==> config.mk <==
export PLATFORM = asap7
export DESIGN_NAME = id_stage
export DESIGN_NICKNAME = d
export VERILOG_FILES = /design/src/rtl/id_stage.sv
export SDC_FILE = /design/constraint.sdc
export NUM_CORES = 2
export LEC_CHECK = 0
export BUFFER_PORTS_ARGS = -buffer_cell BUFx4_ASAP7_75t_R
export CAP_MARGIN = 20
export CORE_ASPECT_RATIO = 1.1
export CORE_MARGIN = 3
export CORE_UTILIZATION = 55
export CORNER = WC
export DETAILED_ROUTE_END_ITERATION = 7
export GPL_TIMING_DRIVEN = 0
export HOLD_SLACK_MARGIN = 15.0
export PLACE_DENSITY = 0.74
export SYNTH_ARGS = -nofsm -noshare
export SYNTH_HDL_FRONTEND = slang
export SYNTH_SLANG_ARGS = --single-unit
==> constraint.sdc <==
# times in ps, capacitances in fF
create_clock -name sys_clk -period 18190 [get_ports sys_clk]
set_input_delay 1819 -clock sys_clk [delete_from_list [all_inputs] [get_ports sys_clk]]
set_output_delay 1819 -clock sys_clk [all_outputs]
set_load 5 [all_outputs]
==> src/rtl/id_stage.sv <==
// id_stage: instruction decode with 32x32 register file, load-use stall and registered ID/EX bundle.
// Optional same-cycle write-back bypass into operand reads: define ID_WB_BYPASS_EN.
module id_stage #(
    parameter int          RF_DEPTH = 32,
    parameter logic [31:0] PC_RESET = 32'h0
) (
    input  logic        sys_clk,
    input  logic        rst,
    input  logic [31:0] ins_in,
    input  logic [31:0] pc_in,
    input  logic [31:0] next_pc_in,
    input  logic        flush,
    input  logic        stall,
    input  logic        wb_en,
    input  logic [4:0]  wb_addr,
    input  logic [31:0] wb_data,
    output logic        hazard_stall,
    output logic        valid_out,
    output logic [31:0] pc_out,
    output logic [31:0] next_pc_out,
    output logic [5:0]  opcode_out,
    output logic [5:0]  funct_out,
    output logic [4:0]  shamt_out,
    output logic [4:0]  rs_out,
    output logic [4:0]  rt_out,
    output logic [4:0]  rd_out,
    output logic [31:0] rs_data,
    output logic [31:0] rt_data,
    output logic [31:0] imm_out
);
    logic [31:0] rf [RF_DEPTH];
    logic [5:0]  opc;
    logic [4:0]  rs_idx, rt_idx;
    logic [31:0] rs_rd, rt_rd, rs_val, rt_val, imm;
    logic        is_load, kill;
    assign opc    = ins_in[31:26];
    assign rs_idx = ins_in[25:21];
    assign rt_idx = ins_in[20:16];
    assign rs_rd  = (rs_idx == 5'd0) ? '0 : rf[rs_idx];
    assign rt_rd  = (rt_idx == 5'd0) ? '0 : rf[rt_idx];
`ifdef ID_WB_BYPASS_EN
    assign rs_val = (wb_en && wb_addr != 5'd0 && wb_addr == rs_idx) ? wb_data : rs_rd;
    assign rt_val = (wb_en && wb_addr != 5'd0 && wb_addr == rt_idx) ? wb_data : rt_rd;
`else
    assign rs_val = rs_rd;
    assign rt_val = rt_rd;
`endif
    always_comb begin
        imm = (opc inside {6'h0C, 6'h0D, 6'h0E}) ? {16'h0, ins_in[15:0]} :
              (opc == 6'h0F) ? {ins_in[15:0], 16'h0} : {{16{ins_in[15]}}, ins_in[15:0]};
    end
    assign is_load      = opcode_out inside {6'h20, 6'h21, 6'h23, 6'h24, 6'h25};
    assign hazard_stall = !flush && valid_out && is_load && rt_out != 5'd0 &&
                          (rt_out == rs_idx || rt_out == rt_idx);
    assign kill         = flush | hazard_stall;
    always_ff @(posedge sys_clk or posedge rst) begin
        if (rst)
            for (int i = 0; i < RF_DEPTH; i++) rf[i] <= '0;
        else if (wb_en && wb_addr != 5'd0)
            rf[wb_addr] <= wb_data;
    end
    // Flush and hazard bubbles both empty the slot; stall only holds when no flush.
    always_ff @(posedge sys_clk or posedge rst) begin
        if (rst) begin
            valid_out   <= 1'b0;
            pc_out      <= PC_RESET;
            next_pc_out <= PC_RESET;
            opcode_out  <= '0;
            funct_out   <= '0;
            shamt_out   <= '0;
            rs_out      <= '0;
            rt_out      <= '0;
            rd_out      <= '0;
            rs_data     <= '0;
            rt_data     <= '0;
            imm_out     <= '0;
        end else if (flush || !stall) begin
            valid_out   <= !kill;
            pc_out      <= kill ? PC_RESET : pc_in;
            next_pc_out <= kill ? PC_RESET : next_pc_in;
            opcode_out  <= kill ? '0 : opc;
            funct_out   <= kill ? '0 : ins_in[5:0];
            shamt_out   <= kill ? '0 : ins_in[10:6];
            rs_out      <= kill ? '0 : rs_idx;
            rt_out      <= kill ? '0 : rt_idx;
            rd_out      <= kill ? '0 : ins_in[15:11];
            rs_data     <= kill ? '0 : rs_val;
            rt_data     <= kill ? '0 : rt_val;
            imm_out     <= kill ? '0 : imm;
        end
    end
endmodule

==> reports/metrics.cfg <==
[setup_path]
crit_type=primary input to output port
path_cells=BUFx2 > XNOR2x1 > OR5x1 > AOI211x1 > BUFx4
critPathRequiredTime_ps=16371
cpLargestDelayFamily=buffers and inverters
timing.rr.start=rt_out[3]$_DFFE_PP0P_
slowest_stage=OR5x1
rr_worst_depth=8
r2r_setup_slack_ps=17560
crit_cells=5
reg2reg_to=rs_data[5]$_DFFE_PP0P_
slowest_delay_ps=89
startpoint_type=primary input
path_buf_inv=2
crit_fanout=8
end_kind=output port
crit_arrival_ps=2129

[flow_run]
max-cap-violations=0

[synth]
synthArstFlopShare_pct=100.0
synth_seq_cells=1185
syn_inst=7671
syn_area_um2=1034
yosys_warnings=1
yosysMostFrequentCell=NAND2x1
synth.area.top_cells=DFFASRHQNx1 43%, NAND2x1 12%, OA211x2 10%
synthFlopType=DFFASRHQNx1
synth_top_cell_area_share_pct=43.45
ys_types=35
yosysTopAreaCell=DFFASRHQNx1
synthTopCellsByCount=1462 x NAND2x1, 1185 x DFFASRHQNx1, 981 x OA21x2
ys_seq_area_share_pct=43.45
syn_avg_cell_area_um2=0.1348

[detailed_routing]
wl_m3_um=17850
m4RoutedLength_um=10720
viasPerCell=9.508
drt_iter0_drc=3269
vias=92690
avgRoutedWirePerCell_um=4.442
top_layer_used=M7
drt-m2-wl_um=10940
drt_first_pass_iters=7
drc=0
antenna_left=0
routed_wl_um=43310

[power]
ir_drop_mv=0.08757
p_comb_share_pct=32.8
p_per_area_nw_per_um2=177.2
p_total_uw=208.9
seqPwrFrac_pct=38.9
internal_power_uw=135.0
clkPwrFrac_pct=28.3
leakage_uw=11.59
power_switching_uw=62.33
switching_share_pct=29.83

[timing]
slew_violations=0
slew_headroom_pct=11.83
setup_viol=0
skew_ps=16.59
finalCritPeriodShare_pct=21.70
rsz0062_at_grt=no
finalWorstSetupSlack_ps=14242
hold_viol=0
hold_slack_ps=92.33
finalSetupTns_ps=0
max_freq_mhz=253.3
fin_crit_ps=3948
worstMarginPinSlew_ps=282.1

[global_routing]
grt_pass1_wl_um=56840
grt_use_total_pct=20.17
grt-ovfl-total=0
grt_pass1_vias=74400
grt_max_degree=42

[clock_tree]
cts-root-buf=BUFx16f
cts_buffer_depth=3
cts_hold_buf=0
cts_setup_buffers=0
htree_levels=3
numCtsBuffers=70
clk_latency_ps=142
cts.repair.resized=0
cts_tree=done
clkSlewWorstSetupHoldPaths_ps=23
cts_num_sinks=1185

[final_layout]
antenna_cells=0
area_growth_syn_to_layout_pct=14.03
drive_gt1_share_pct=37.35
nNetsFinal=9418
fillers=10110
final_core_util_pct=63.29

[min_path]
hold_depth=1
worstHoldPathType=register to register
worstHoldEndpoint=rf[740]$_DFFE_PP0P_
worstHoldStart=rf[740]$_DFFE_PP0P_

[placed_design]
portBuffers=320
hpwl_um=33080
gp_congestion=0.7384
place_ws_ps=14241

[floorplanning]
fp.dieArea_um2=2436
chipWidth_um=47.34
rows=167
fp.dieH_um=51.47
ioPinCount=332
coreArea_um2=1863
start_util_pct=55.50

[outcome]
status=finished clean

routing by layer:
| metal | track usage [%] | vias up |
|---|---|---|
| M5 | 8.679 | 305 |
| M3 | 35.23 | 12970 |
| M2 | 40.16 | 49240 |
| M7 | 0.7130 | - |
| M6 | 1.218 | 30 |
| M4 | 15.51 | 1961 |
| M1 | - | 28190 |
worst register-to-register path, stage by stage, from the launching register on:
cell and delay, ps:
DFFASRHQNx1 122, AND5x1 66, OR5x1 78, AOI211x1 47, NOR3x2 79, AND2x4 73, BUFx3 53, AO32x1 66
BUFx3 28
flip-flops by register name (all words and copies together), names as in the netlist, 6 cells and up:
signal / flops
rs_data: 32
funct_out: 6
rf: 992
rt_data: 32
imm_out: 32
next_pc_out: 32
pc_out: 32
opcode_out: 6
area by class of cell:
class,instances,area [um2],area share [%]
multi-input cells,4876,485.4,41.17
clock inverters,17,1.531,0.1299
clock buffers,106,36.35,3.083
inverters,664,29.09,2.467
plain buffers,945,70.14,5.950
tie cells,1185,51.83,4.397
flip-flops and latches,1185,449.2,38.10
repair buffers,353,43.19,3.663
well taps,418,12.19,1.034
cells in the final DEF, fill, tap and decap left out, types with 64 or more instances in the layout:
master and n:
NAND2x1 1462, DFFASRHQNx1 1185, TIEHIx1 1185, OA21x2 981, BUFx2 914, OA211x2 892
INVx1 663, AO21x1 604, BUFx4 320, OR3x1 248, AND2x2 177, AO32x1 177
OR4x1 78, BUFx24 64
worst max-delay path by stage:
stage	start	slack, ps	endpoint
4_1_cts	ins_in[22]	14241	hazard_stall
2_1_floorplan	rst	10510	funct_out[0]$_DFFE_PP0P_
3_5_place_dp	ins_in[22]	14241	hazard_stall
6_report	ins_in[19]	14242	hazard_stall
3_3_place_gp	rst	8779	rf[1]$_DFFE_PP0P_
5_1_grt	ins_in[22]	14232	hazard_stall
power by group through the flow:
stage / logic [uW] / clock network (uW) / registers [uW]
global placement: 64.9 / 0 / 88.6
finish: 68.5 / 59.1 / 81.3
CTS: 66.7 / 58.2 / 81.0
floorplan: 54.1 / 0 / 85.4
detailed placement: 66.4 / 0 / 81.9
global route: 69.6 / 60.1 / 81.7
kinds of logic after synthesis:
family,share of synthesized area (%)
xor gates and xnor gates,0.1622
and+or+nand+nor,17.56
DFF,43.45
buffers and inverters,9.594
AOI/OAI and AO/OA,29.23
other,0.004231
through the flow:
step,instances,area [um2]
2_1_floorplan,8855,1086
3_3_place_gp,9593,1130
3_5_place_dp,9626,1141
4_1_cts,9749,1179
5_1_grt,9749,1179
6_report,9749,1179
Power figures use the tool's default switching activity.
